[src/rtl/uart_reg_cmd_ctrl_pkg.sv]
// Shared opcodes, response bytes and FSM state encoding
// for the UART register command sequencer.
package uart_reg_cmd_ctrl_pkg;

   localparam logic [7:0] OP_W  = 8'h57;
   localparam logic [7:0] OP_R  = 8'h52;
   localparam logic [7:0] RSP_K = 8'h4B;
   localparam logic [7:0] RSP_E = 8'h45;

   typedef enum logic [3:0] {
      ST_IDLE     = 4'd0,
      ST_GET_ADDR = 4'd1,
      ST_GET_DATA = 4'd2,
      ST_EXEC     = 4'd3,
      ST_SEND     = 4'd4,
      ST_WAIT_TX  = 4'd5
   } state_t;

endpackage

[src/rtl/uart_reg_cmd_ctrl_reg_bank.sv]
// NREGS x WORDSZ register bank: synchronous write,
// combinational read, register 0 exported for the LEDs.
module uart_reg_cmd_ctrl_reg_bank #(
   parameter int WORDSZ = 8,
   parameter int NREGS  = 4,
   parameter int AW     = (NREGS > 1) ? $clog2(NREGS) : 1
) (
   input  logic              i_clk,
   input  logic              i_rst_n,
   input  logic              i_we,
   input  logic [AW-1:0]     i_waddr,
   input  logic [WORDSZ-1:0] i_wdata,
   input  logic [AW-1:0]     i_raddr,
   output logic [WORDSZ-1:0] o_rdata,
   output logic [WORDSZ-1:0] o_reg0
);

   logic [WORDSZ-1:0] r_regs [NREGS];

   always_ff @(posedge i_clk or negedge i_rst_n) begin
      if (!i_rst_n) begin
         for (int i = 0; i < NREGS; i++) begin
            r_regs[i] <= '0;
         end
      end else if (i_we) begin
         r_regs[i_waddr] <= i_wdata;
      end
   end

   assign o_rdata = r_regs[i_raddr];
   assign o_reg0  = r_regs[0];

endmodule

[src/rtl/uart_reg_cmd_ctrl.sv]
// Framed UART command sequencer: 'W' addr data / 'R' addr
// against a small register bank, 1-byte response on UART TX.
module uart_reg_cmd_ctrl
   import uart_reg_cmd_ctrl_pkg::*;
#(
   parameter int WORDSZ         = 8,
   parameter int NREGS          = 4,
   parameter int TIMEOUT_CYCLES = 1_000_000
) (
   input  logic              i_clk,
   input  logic              i_rst_n,
   input  logic              i_en,
   input  logic              i_rx_valid,
   input  logic [WORDSZ-1:0] i_rx_data,
   input  logic              i_tx_busy,
   output logic              o_tx_start,
   output logic [WORDSZ-1:0] o_tx_data,
   output logic [WORDSZ-1:0] o_reg0,
   output logic              o_overrun,
   output logic [3:0]        o_state
);

   localparam int AW = (NREGS > 1) ? $clog2(NREGS) : 1;
   localparam int TW = (TIMEOUT_CYCLES > 2) ? $clog2(TIMEOUT_CYCLES) : 1;

   localparam logic [TW-1:0]     TMO_LAST = TW'(TIMEOUT_CYCLES - 1);
   localparam logic [WORDSZ-1:0] NREGS_W  = WORDSZ'(NREGS);
   localparam logic [WORDSZ-1:0] W_OP_W   = WORDSZ'(OP_W);
   localparam logic [WORDSZ-1:0] W_OP_R   = WORDSZ'(OP_R);
   localparam logic [WORDSZ-1:0] W_RSP_K  = WORDSZ'(RSP_K);
   localparam logic [WORDSZ-1:0] W_RSP_E  = WORDSZ'(RSP_E);

   state_t            r_state;
   state_t            w_next;
   logic              r_is_wr;
   logic [WORDSZ-1:0] r_addr;
   logic [WORDSZ-1:0] r_data;
   logic [WORDSZ-1:0] r_resp;
   logic [TW-1:0]     r_tmo;
   logic              r_first;
   logic              r_ovr;

   logic              w_rx;
   logic              w_is_op;
   logic              w_addr_ok;
   logic [WORDSZ-1:0] w_rdata;
   logic              w_we;
   logic              w_tx_start;
   logic              w_tmo_clr;
   logic              w_tmo_inc;
   logic              w_lat_op;
   logic              w_lat_addr;
   logic              w_lat_data;
   logic              w_set_resp;
   logic [WORDSZ-1:0] w_resp;
   logic              w_ovr_set;

   assign w_rx      = i_rx_valid & i_en;
   assign w_is_op   = (i_rx_data == W_OP_W) || (i_rx_data == W_OP_R);
   // Full-width compare so out-of-range addresses never alias
   assign w_addr_ok = (r_addr < NREGS_W);

   uart_reg_cmd_ctrl_reg_bank #(
      .WORDSZ (WORDSZ),
      .NREGS  (NREGS),
      .AW     (AW)
   ) u_reg_bank (
      .i_clk   (i_clk),
      .i_rst_n (i_rst_n),
      .i_we    (w_we),
      .i_waddr (r_addr[AW-1:0]),
      .i_wdata (r_data),
      .i_raddr (r_addr[AW-1:0]),
      .o_rdata (w_rdata),
      .o_reg0  (o_reg0)
   );

   always_comb begin
      w_next     = r_state;
      w_we       = 1'b0;
      w_tx_start = 1'b0;
      w_tmo_clr  = 1'b0;
      w_tmo_inc  = 1'b0;
      w_lat_op   = 1'b0;
      w_lat_addr = 1'b0;
      w_lat_data = 1'b0;
      w_set_resp = 1'b0;
      w_resp     = r_resp;
      w_ovr_set  = 1'b0;
      unique case (r_state)
         ST_IDLE: begin
            if (w_rx) begin
               if (w_is_op) begin
                  w_lat_op  = 1'b1;
                  w_tmo_clr = 1'b1;
                  w_next    = ST_GET_ADDR;
               end else begin
                  w_set_resp = 1'b1;
                  w_resp     = W_RSP_E;
                  w_next     = ST_SEND;
               end
            end
         end
         ST_GET_ADDR, ST_GET_DATA: begin
            // An arriving byte beats a coincident timeout
            if (!i_en) begin
               w_next = ST_IDLE;
            end else if (w_rx) begin
               w_tmo_clr = 1'b1;
               if (r_state == ST_GET_ADDR) begin
                  w_lat_addr = 1'b1;
                  w_next     = r_is_wr ? ST_GET_DATA : ST_EXEC;
               end else begin
                  w_lat_data = 1'b1;
                  w_next     = ST_EXEC;
               end
            end else if (r_tmo == TMO_LAST) begin
               w_next = ST_IDLE;
            end else begin
               w_tmo_inc = 1'b1;
            end
         end
         ST_EXEC: begin
            if (!i_en) begin
               w_next = ST_IDLE;
            end else begin
               w_ovr_set  = w_rx;
               w_set_resp = 1'b1;
               w_next     = ST_SEND;
               if (!w_addr_ok) begin
                  w_resp = W_RSP_E;
               end else if (r_is_wr) begin
                  w_we   = 1'b1;
                  w_resp = W_RSP_K;
               end else begin
                  w_resp = w_rdata;
               end
            end
         end
         ST_SEND: begin
            w_ovr_set = w_rx;
            if (!i_tx_busy) begin
               w_tx_start = 1'b1;
               w_next     = ST_WAIT_TX;
            end
         end
         ST_WAIT_TX: begin
            // Transmitter may not raise busy until a cycle after start
            w_ovr_set = w_rx;
            if (!r_first && !i_tx_busy) begin
               w_next = ST_IDLE;
            end
         end
         default: begin
            w_next = ST_IDLE;
         end
      endcase
   end

   always_ff @(posedge i_clk or negedge i_rst_n) begin
      if (!i_rst_n) begin
         r_state <= ST_IDLE;
         r_is_wr <= 1'b0;
         r_addr  <= '0;
         r_data  <= '0;
         r_resp  <= '0;
         r_tmo   <= '0;
         r_first <= 1'b0;
         r_ovr   <= 1'b0;
      end else begin
         r_state <= w_next;
         r_first <= w_tx_start;
         if (w_lat_op) begin
            r_is_wr <= (i_rx_data == W_OP_W);
         end
         if (w_lat_addr) begin
            r_addr <= i_rx_data;
         end
         if (w_lat_data) begin
            r_data <= i_rx_data;
         end
         if (w_set_resp) begin
            r_resp <= w_resp;
         end
         if (w_tmo_clr) begin
            r_tmo <= '0;
         end else if (w_tmo_inc) begin
            r_tmo <= r_tmo + 1'b1;
         end
         if (!i_en) begin
            r_ovr <= 1'b0;
         end else if (w_ovr_set) begin
            r_ovr <= 1'b1;
         end
      end
   end

   assign o_tx_start = w_tx_start;
   assign o_tx_data  = r_resp;
   assign o_overrun  = r_ovr;
   assign o_state    = r_state;

endmodule

[config.mk]
export PLATFORM = ihp-sg13g2
export DESIGN_NAME = uart_reg_cmd_ctrl
export DESIGN_NICKNAME = d
export VERILOG_FILES = /design/src/rtl/uart_reg_cmd_ctrl_pkg.sv /design/src/rtl/uart_reg_cmd_ctrl_reg_bank.sv /design/src/rtl/uart_reg_cmd_ctrl.sv
export SDC_FILE = /design/constraint.sdc
export NUM_CORES = 1
export LEC_CHECK = 0
export BUFFER_PORTS_ARGS = -buffer_cell sg13g2_buf_2
export CAP_MARGIN = 20
export CORE_MARGIN = 20
export CORE_UTILIZATION = 58
export DETAILED_ROUTE_END_ITERATION = 7
export GPL_ROUTABILITY_DRIVEN = 0
export PLACE_DENSITY = 0.93
export RECOVER_POWER = 100
export SLEW_MARGIN = 40
export SYNTH_ARGS = -nofsm -noshare
export SYNTH_HDL_FRONTEND = slang
export SYNTH_HIERARCHICAL = 1
export SYNTH_SLANG_ARGS = --single-unit
[constraint.sdc]
create_clock -name i_clk -period 1.8 [get_ports i_clk]
set_input_delay 0 -clock i_clk [delete_from_list [all_inputs] [get_ports i_clk]]
set_output_delay 0 -clock i_clk [all_outputs]
set_load 0.03 [all_outputs]
==> results.md, run 1 <==
| Quantity | Reported |
|:---|:---|
| Multiplexer area fraction after synthesis | 16.9% |
| Clock tree from TritonCTS | done |
| Final-report hold violation count | 0 |
| 1st-iter DRT viols | 122 |
| Metal4 capacity usage during global routing | 0.207% |
| Die ar. | 0.0226 mm^2 |
| Kind of end point of the critical path | flip-flop |
| Largest incremental delay on the critical path | 0.39 ns |
| Tap Count | 0 |
| Sequential cell area fraction in the yosys report | 56.8% |
| Maximum number of pins on one net before global-route repair | 17 |
| CP Class | reg2reg |
| Status | finished with violations |
| Grt Metal3 use | 11.6% |
| Highest-utilization routing layer at the global route stage | Metal2 |
| Final count of pins violating max slew | 0 |
| Initial standard-cell utilization of the core | 60.7% |
| Number of unique standard cell types used by synthesis | 34 |
| Iteration count of the initial detailed-routing pass | 4 |
| Number of H-tree branching levels | 4 |
| Most used cells in the layout excluding fill and tap cells | sg13g2_dfrbpq_1, sg13g2_buf_1, sg13g2_mux2_1 |
| Violations in the final reports | max-fanout violations |
| Post-synthesis instance area | 0.00707 mm^2 |
| Dominant register cell in the synthesized netlist | sg13g2_dfrbpq_1 |
| Relative slew margins | 81.4% |
| Type of the tightest min-delay check | in2reg |
| Number of antenna violations at the first check in global routing | 0 |
| Grt Metal2 use | 19.1% |
| Count of buffers inserted at the top-level ports | 33 |
| CP cell instances | nor2b_2, nand3_1, nor3_1, o21ai_1, dlygate4sd3_1, o21ai_1, dlygate4sd3_1 |
| RSZ-0062 raised after global routing | no |
| Dpl hpwl | 8740 um |
| Buffer count from post-CTS setup fixing | 0 |
| Clock tree skew after final layout | 0.00708 ns |
| Required time of the critical path | 2.02 ns |
| Final Instance Count excl. Fillers | 417 |
| Antenna violation net count after detailed routing | 0 |
| Slowest cell on crit path | sg13g2_dlygate4sd3_1 |
| Max capacitance violation total | 0 |
| Share of the cycle needed by the critical path after routing | 94.9% |
| Total detailed-routing wirelength | 11900 um |
| # rows | 28 |
| Transition at the pin with the smallest max-transition slack | 0.466 ns |
| Post-route DRC violation count | 0 |
| Clk Latency, worst-skew pair | 0.34 ns |
| Flip-flop and latch count after synthesis | 82 |
| XOR/XNOR Fraction of Synth Area | 4.11% |
| Synthesized instance count | 333 |
| Worst path bufs/invs | 2 |
| Number of inserted diodes | 0 |
| Share of post-route cells with drive strength above 1 | 8.63% |
| Global route overflow | 0 |
| Simple-gate share of the synthesized area | 15.1% |
| Clk sink count | 82 |
| Commonest non-fill, non-tap cell in the layout | sg13g2_dfrbpq_1 |
| Maximum fanout count along the critical path | 8 |
| Cell area power density | 595 mW/mm^2 |
| Number of vias per cell after detailed routing | 6.62 |
| Warning count from the yosys run | 4 |
| Overall routing resource usage | 7.50% |
| Wire length of the first global-routing pass | 18600 um |
| Final total negative setup slack | 0 ns |
| Highest attainable clock frequency | 585 MHz |
| Final Critical Period | 1.71 ns |
| Boundary Pins | 35 |
| Fillers | 461 |
| Height of the die | 150 um |
| Maximum count of clock buffers along a single path | 2 |
| Final layout net count | 418 |
| Placeable core region | 0.0116 mm^2 |
| Drt wl/cell | 28.6 um |
| Die Wd | 150 um |
| Vias after detailed routing | 2760 |
| Synthesis-to-layout area growth | 13.4% |
| CTS clk-pin slew, worst paths | 0.04 ns |
| Signal arrival time at the worst endpoint | 1.93 ns |
| Standby leakage power | 288 nW |
| Post-synthesis compound-gate area fraction | 3.28% |
| Cell family with most CP delay | buffers and inverters |
| Fin util | 68.9% |
| Cell count after placement | 372 |
| Number of global-route vias before repair | 2820 |
| Clock buffers created by TritonCTS | 17 |
| Number of max-fanout violations in the final report | 1 |
| Clock tree root driver cell | sg13g2_buf_4 |
| Sort of element at the start of the critical path | flip-flop |
| Post-Synthesis Mean Instance Area | 21.2 um^2 |
| Synth Net Count | 346 |
| Total of endpoints with negative setup slack in the final report | 0 |
| VDD IR max | 5230 uV |
| Largest family of logic cells by synthesized area | multiplexers |
-- final timing paths --
| path | from | end | slack, ns | depth (start not counted) |
|---|---|---|---|---|
| max | o_state[2] | r_is_wr | 0.09 | 7 |
| min | i_rx_valid | o_state[1] | 0.06 | 4 |
| max reg2reg | o_state[2] | r_is_wr | 0.09 | 7 |
| min reg2reg | o_tx_data[4] | o_tx_data[4] | 0.28 | 2 |
| max in group asynchronous | i_rst_n | r_tmo[5] | 0.92 | 4 |
| min in group asynchronous | i_rst_n | o_tx_data[1] | 0.33 | 2 |
-- worst register-to-register path: cells and delay by family, from the launching register on --
kind	cells	stage delay (ns)
and+or+nand+nor	3	0.46
AOI/OAI and AO/OA	2	0.12
DFF	1	0.24
buffers and inverters	2	0.77
-- per-layer routing --
| metal | part of all wire [%] | routed length [um] |
|---|---|---|
| Metal5 | 0.0084 | 1 |
| Metal4 | 3.7 | 447 |
| Metal2 | 53 | 6360 |
| Metal3 | 43 | 5130 |
-- power by group --
part           switching (mW)  internal [mW]  total, mW
sequential              0.154           2.74       2.89
combinational           0.305          0.376      0.681
clock                   0.497          0.693       1.19
-- final cells by class --
type / instances / area (um^2) / area share [%]
timing repair buffer: 74 / 682 / 8.52
clock buffer: 17 / 392 / 4.89
clock inverter: 14 / 76.2 / 0.951
multi-input combinational: 216 / 2760 / 34.4
tie: 1 / 7.26 / 0.0906
sequential: 82 / 4020 / 50.1
inverter: 13 / 78.0 / 0.974
-- timing repair --
item                                    4_1_cts  5_1_grt
endpoints found under the hold margin        23        0
hold buffers                                 14        0
endpoints found under the setup margin        0        1
resized for setup                             0        1
-- registers in the layout, indices dropped and copies added (netlist names), 3 cells and up --
name,cells
o_state,3
o_tx_data,8
r_addr,8
r_data,8
r_tmo,20
u_reg_bank/o_reg0,8
u_reg_bank/r_regs,24
-- metrics by stage --
stage / power [mW] / hold slack [ns] / instance area (um^2) / setup slack [ns]
6_report: 4.77 / 0.0609 / 8010 / 0.0914
3_3_place_gp: 3.55 / 0.160 / 7390 / 0.296
4_1_cts: 4.78 / 0.0199 / 8080 / 0.130
5_1_grt: 4.91 / 0.0507 / 8010 / 0.00140
3_5_place_dp: 3.58 / 0.177 / 7390 / 0.178
2_1_floorplan: 3.38 / 0.0831 / 7070 / 0.0672
-- synth_stat cells, types with 7 or more instances --
cell	count	area [um^2]
sg13g2_dfrbpq_1	82	4020
sg13g2_mux2_1	49	889
sg13g2_nor2_1	30	218
sg13g2_nand2_1	20	145
sg13g2_buf_1	15	109
sg13g2_nand3_1	14	127
sg13g2_nor3_1	12	109
sg13g2_xor2_1	12	174
sg13g2_inv_1	11	59.9
sg13g2_a21oi_1	8	72.6
sg13g2_mux4_1	8	305
sg13g2_xnor2_1	8	116
sg13g2_o21ai_1	7	63.5
-- logic make-up after synthesis --
group           Yosys count
simple gates            116
other cells               1
flops                    82
compound gates           23
xor+xnor                 20
buf+inv                  34
mux                      57
(Power assumes the default switching activity.)
==> run 2: changes to the inputs <==
Settings changed: CELL_PAD_IN_SITES_DETAIL_PLACEMENT from default to 1, CELL_PAD_IN_SITES_GLOBAL_PLACEMENT from default to 1, CORE_UTILIZATION 58 to 49.
==> run 2 against run 1 <==
  * The flow still finishes with violations (max-fanout violations)
  * Fmax rose by 1.9%
  * Sequential cell count did not move
  * Utilization fell by 11 points
  * Setup slack improved by 0.032 ns
  * Highest routed layer unchanged
==> results.md, run 2 (synthesis gave the netlist of run 1 again) <==
| Quantity | Reported |
|:---|:---|
| Maximum count of clock buffers along a single path | 2 |
| Power, Total | 4.82 mW |
| Status | finished with violations |
| Share of the cycle needed by the critical path after routing | 93.1% |
| Number of cells traversed by the worst register-to-register path | 7 |
| Synthesis-to-layout area growth | 14.2% |
| Required time of the critical path | 2.02 ns |
| Die Wd | 160 um |
| Number of vias per cell after detailed routing | 6.80 |
| Metal4 capacity usage during global routing | 0.0353% |
| Relative slew margins | 81.5% |
| Number of flip-flops under the largest register name | 24 |
| Number of antenna violations at the first check in global routing | 0 |
| Commonest non-fill, non-tap cell in the layout | sg13g2_dfrbpq_1 |
| Number of max-fanout violations in the final report | 1 |
| Minimum setup slack among reg-to-reg paths | 0.12 ns |
| RSZ-0062 raised after global routing | no |
| Maximum fanout count along the critical path | 7 |
| Type of the tightest min-delay check | in2reg |
| CP Class | reg2reg |
| Overall routing resource usage | 7.81% |
| Clock tree from TritonCTS | done |
| Max capacitance violation total | 0 |
| Maximum number of pins on one net before global-route repair | 17 |
| Most flops, register | u_reg_bank/r_regs |
| Startpoint of the lowest-slack register-to-register path | o_state[2] |
| Clk sink count | 82 |
| Grt Metal3 use | 10.8% |
| Post-route DRC violation count | 0 |
| Boundary Pins | 35 |
| Highest attainable clock frequency | 597 MHz |
| # rows | 31 |
| Cell area power density | 597 mW/mm^2 |
| Grt Metal2 use | 21.8% |
| Hold Startpoint | i_rx_valid |
| Hold path cells | 4 |
| Final total negative setup slack | 0 ns |
| Most used cells in the layout excluding fill and tap cells | sg13g2_dfrbpq_1, sg13g2_buf_1, sg13g2_mux2_1 |
| Largest registers | u_reg_bank/r_regs: 24 flops, r_tmo: 20 flops |
| Vias after detailed routing | 2869 |
| Clk Latency, worst-skew pair | 0.34 ns |
| Number of H-tree branching levels | 4 |
| Share of post-route cells with drive strength above 1 | 9.48% |
| Internal | 3.82 mW |
| Global route overflow | 0 |
| Tap Count | 0 |
| Sort of element at the start of the critical path | flip-flop |
| Final count of pins violating max slew | 0 |
| Final-report hold violation count | 0 |
| Clock tree skew after final layout | 0.00658 ns |
| End point of the most critical hold path | o_state[1] |
| Antenna violation net count after detailed routing | 0 |
| Count of buffers inserted at the top-level ports | 33 |
| Drt wl/cell | 34.2 um |
| Clock tree root driver cell | sg13g2_buf_4 |
| Height of the die | 160 um |
| Proportion of power drawn by combinational gates | 15.0% |
| Iteration count of the initial detailed-routing pass | 4 |
| Kind of end point of the critical path | flip-flop |
| Fraction of power spent switching nets | 20.8% |
| Clock network fraction of design power | 25.0% |
| Die ar. | 0.0256 mm^2 |
| Standby leakage power | 374 nW |
| Reg-to-reg critical path endpoint | u_reg_bank/o_reg0[5] |
| Transition at the pin with the smallest max-transition slack | 0.464 ns |
| 1st-iter DRT viols | 153 |
| Wire length of the first global-routing pass | 22400 um |
| Total detailed-routing wirelength | 14400 um |
| Total of endpoints with negative setup slack in the final report | 0 |
| Signal arrival time at the worst endpoint | 1.90 ns |
| CTS clk-pin slew, worst paths | 0.04 ns |
| Number of inserted diodes | 0 |
| Initial standard-cell utilization of the core | 50.5% |
| Placeable core region | 0.0140 mm^2 |
| Clock buffers created by TritonCTS | 17 |
| Dpl hpwl | 9830 um |
| Violations in the final reports | max-fanout violations |
| Final layout net count | 423 |
| Seq pwr share | 60.1% |
| Sw power | 1.00 mW |
| Number of global-route vias before repair | 3040 |
| VDD IR max | 7750 uV |
| Highest-utilization routing layer at the global route stage | Metal2 |
| Final Critical Period | 1.68 ns |
[run 2: cell count changes in the layout (fill, tap and decap cells not counted), sizes merged]
cell and delta:
buf +5
[run 2: per-stage QoR]
step / cell area (um^2) / setup WS [ns] / util (%) / instances / hold WS, ns
2_1_floorplan: 7070 / 0.0672 / - / 333 / 0.0831
3_3_place_gp: 7400 / 0.238 / 52.9 / 374 / 0.159
3_5_place_dp: 7400 / 0.132 / 52.9 / 374 / 0.155
4_1_cts: 8100 / 0.0869 / 57.8 / 419 / 0.0440
5_1_grt: 8070 / 0.0406 / 57.7 / 422 / 0.0499
6_report: 8070 / 0.124 / 57.7 / 422 / 0.0666
[run 2: layout make-up]
cell class / count / area, um^2
sequential: 82 / 4020
clock buffer: 17 / 392
timing repair buffer: 79 / 719
inverter: 13 / 78.0
clock inverter: 14 / 76.2
multi-input combinational: 216 / 2780
fill: 872 / 5930
tie: 1 / 7.26
[run 2: repair_timing]
action | CTS | global route
setup endpoints to repair | 0 | 13
hold buffers | 14 | 0
resized for setup | 0 | 3
hold endpoints to repair | 22 | 0
setup buffers | 0 | 3
[run 2: power groups by stage]
| stage | clock network, mW | registers (mW) | logic [mW] |
|---|---|---|---|
| finish | 1.20 | 2.90 | 0.721 |
| global route | 1.28 | 2.91 | 0.766 |
| CTS | 1.21 | 2.89 | 0.727 |
| detailed placement | 0 | 2.91 | 0.684 |
| global placement | 0 | 2.89 | 0.663 |
| floorplan | 0 | 2.89 | 0.489 |
[run 2: layer usage]
layer	wire length, um	part of all wire, %
Metal5	3	0.021
Metal4	253	1.8
Metal3	5630	39
Metal2	8540	59
[run 2: worst max-delay path by stage]
stage	start	endpoint	slack [ns]	depth (start not counted)
final	o_state[2]	u_reg_bank/o_reg0[5]	0.12	7
after global routing	o_state[1]	r_is_wr	0.04	7
after CTS	o_state[0]	r_is_wr	0.09	7
after detailed placement	o_state[0]	u_reg_bank/r_regs[18]	0.13	6
after global placement	o_state[0]	u_reg_bank/r_regs[19]	0.24	6
after floorplan	o_state[1]	u_reg_bank/o_reg0[0]	0.07	9
[run 2: critical path: stages (launching register included)]
cell             delay, ns
sg13g2_dfrbpq_1       0.24
sg13g2_nor4_1         0.22
sg13g2_nand3_1        0.16
sg13g2_nor3_2         0.17
sg13g2_inv_4          0.06
sg13g2_nor3_2         0.25
sg13g2_buf_1          0.24
sg13g2_mux2_1         0.21
==> run 3: changes to the inputs <==
Settings changed: MAX_ROUTING_LAYER from default to Metal4.
==> run 3 against run 2 <==
  * The run still ends with max-fanout violations unresolved
  * Highest routed layer is now Metal4
  * Utilization stayed put
  * Sequential cell count is the same
  * Critical path depth did not move
  * Largest power group unchanged
  * Clock-buffer cell count unchanged
  * Routed wire length shrank 0.27%
  * Sequential share of layout area unchanged
  * Clock power is essentially flat
  * Power hardly changed
  * Non-clock buffer count stayed put
  * Fmax grew 0.87%
  * Die area unchanged
==> results.md, run 3 (synthesis gave the netlist of run 1 again) <==
| Quantity | Reported |
|:---|:---|
| Status | finished with violations |
| Violations in the final reports | max-fanout violations |
| Iteration count of the initial detailed-routing pass | 4 |
| Maximum number of pins on one net before global-route repair | 17 |
| Number of max-fanout violations in the final report | 1 |
| VDD IR max | 7720 uV |
| Number of antenna violations at the first check in global routing | 0 |
| Standby leakage power | 374 nW |
| Relative slew margins | 81.8% |
| Number of H-tree branching levels | 4 |
| Dpl hpwl | 9830 um |
| Wire length of the first global-routing pass | 22400 um |
| Number of inserted diodes | 0 |
| Number of flip-flops under the largest register name | 24 |
| Minimum setup slack among reg-to-reg paths | 0.14 ns |
| Height of the die | 160 um |
| Max capacitance violation total | 0 |
| Highest attainable clock frequency | 602 MHz |
| Kind of end point of the critical path | flip-flop |
| Clk sink count | 82 |
| Transition at the pin with the smallest max-transition slack | 0.457 ns |
| Sort of element at the start of the critical path | flip-flop |
| Final Critical Period | 1.66 ns |
| Cell area power density | 597 mW/mm^2 |
| Signal arrival time at the worst endpoint | 1.88 ns |
| Flip-flop and latch area | 0.00402 mm^2 |
| Most flops, register | u_reg_bank/r_regs |
| Cell count after placement | 374 |
| Wire length on Metal4 | 377 um |
| Die ar. | 0.0256 mm^2 |
| Final count of pins violating max slew | 0 |
| Number of vias per cell after detailed routing | 6.79 |
| Share of post-route cells with drive strength above 1 | 9.48% |
| Vias after detailed routing | 2866 |
| Final-report hold violation count | 0 |
| Clock tree from TritonCTS | done |
| Clock tree root driver cell | sg13g2_buf_4 |
| Final layout net count | 423 |
| Share of the cycle needed by the critical path after routing | 92.3% |
| Synthesis-to-layout area growth | 14.2% |
| Largest registers | u_reg_bank/r_regs: 24 flops, r_tmo: 20 flops |
| Tap Count | 0 |
| Wl on Metal2 | 8400 um |
| Boundary Pins | 35 |
| Clk Latency, worst-skew pair | 0.34 ns |
| Post-route DRC violation count | 0 |
| Placeable core region | 0.0140 mm^2 |
| Clock tree skew after final layout | 0.00614 ns |
| Overall routing resource usage | 10.8% |
| Die Wd | 160 um |
| # rows | 31 |
| Final total negative setup slack | 0 ns |
| Area used by multi-input combinational logic | 0.00278 mm^2 |
| CP Class | reg2reg |
| RSZ-0062 raised after global routing | no |
| Maximum count of clock buffers along a single path | 2 |
| Count of buffers inserted at the top-level ports | 33 |
| Commonest non-fill, non-tap cell in the layout | sg13g2_dfrbpq_1 |
| Required time of the critical path | 2.02 ns |
| Fillers | 872 |
| Routed Metal3 length | 5600 um |
| Most used cells in the layout excluding fill and tap cells | sg13g2_dfrbpq_1, sg13g2_buf_1, sg13g2_mux2_1 |
| Global route overflow | 0 |
| Clock buffers created by TritonCTS | 17 |
| Maximum fanout count along the critical path | 6 |
| Total detailed-routing wirelength | 14400 um |
| Initial standard-cell utilization of the core | 50.5% |
| Type of the tightest min-delay check | in2reg |
| CTS clk-pin slew, worst paths | 0.04 ns |
| Total of endpoints with negative setup slack in the final report | 0 |
| Final Instance Count excl. Fillers | 422 |
| Antenna violation net count after detailed routing | 0 |
| Drt wl/cell | 34.1 um |
| 1st-iter DRT viols | 169 |
| Number of global-route vias before repair | 3047 |
==> run 3: cell counts in the layout (fill, tap and decap cells not counted) <==
No cell type changed its count.
==> run 3: final timing paths <==
check,from,cells past startpoint,end
setup / recovery,o_state[1],7,r_is_wr
hold / removal,i_rx_valid,4,o_state[1]
setup reg to reg,o_state[1],7,r_is_wr
hold reg to reg,o_tx_data[4],2,o_tx_data[4]
max in group asynchronous,i_rst_n,5,u_reg_bank/r_regs[3]
min in group asynchronous,i_rst_n,2,o_tx_data[3]
==> run 3: report_power, final <==
group | switching (mW) | internal [mW]
clock | 0.510 | 0.694
combinational | 0.337 | 0.381
sequential | 0.155 | 2.74
total | 1.00 | 3.82
==> run 3: through the flow <==
| step | util (%) | cell area, um^2 | hold WS [ns] | total power [mW] | setup WS [ns] |
|---|---|---|---|---|---|
| after floorplan | - | 7070 | 0.0831 | 3.38 | 0.0672 |
| after global placement | 52.9 | 7400 | 0.159 | 3.56 | 0.238 |
| after detailed placement | 52.9 | 7400 | 0.155 | 3.59 | 0.132 |
| after CTS | 57.8 | 8100 | 0.0440 | 4.83 | 0.0869 |
| after global routing | 57.7 | 8070 | 0.0511 | 4.96 | 0.0405 |
| final | 57.7 | 8070 | 0.0690 | 4.82 | 0.138 |
==> run 3: final cells by class <==
class | count | share of cell area [%]
inverter | 13 | 0.966
sequential | 82 | 49.8
multi-input combinational | 216 | 34.5
clock buffer | 17 | 4.85
timing repair buffer | 79 | 8.90
clock inverter | 14 | 0.944
tie | 1 | 0.0899
==> run 3: worst max-delay path, stage by stage, from the launching register on <==
cell                  delay [ns]
sg13g2_dfrbpq_1             0.23
sg13g2_nor2_2               0.14
sg13g2_nand3_1              0.14
sg13g2_nor3_1               0.13
sg13g2_o21ai_1              0.08
sg13g2_dlygate4sd3_1        0.39
sg13g2_o21ai_1              0.05
sg13g2_dlygate4sd3_1        0.40
==> run 3: what timing repair did <==
item / 4_1_cts / 5_1_grt
setup buffers: 0 / 3
endpoints found under the hold margin: 22 / 0
endpoints found under the setup margin: 0 / 13
gates resized for setup: 0 / 3
hold buffers: 14 / 0
==> run 3: layer usage <==
metal / vias to the layer above / share of wire [%] / GRT usage [%]
Metal5: - / 0 / -
Metal4: 0 / 2.6 / 0.0353
Metal3: 62 / 39 / 10.7
Metal2: 1405 / 58 / 21.8
Metal1: 1399 / - / -
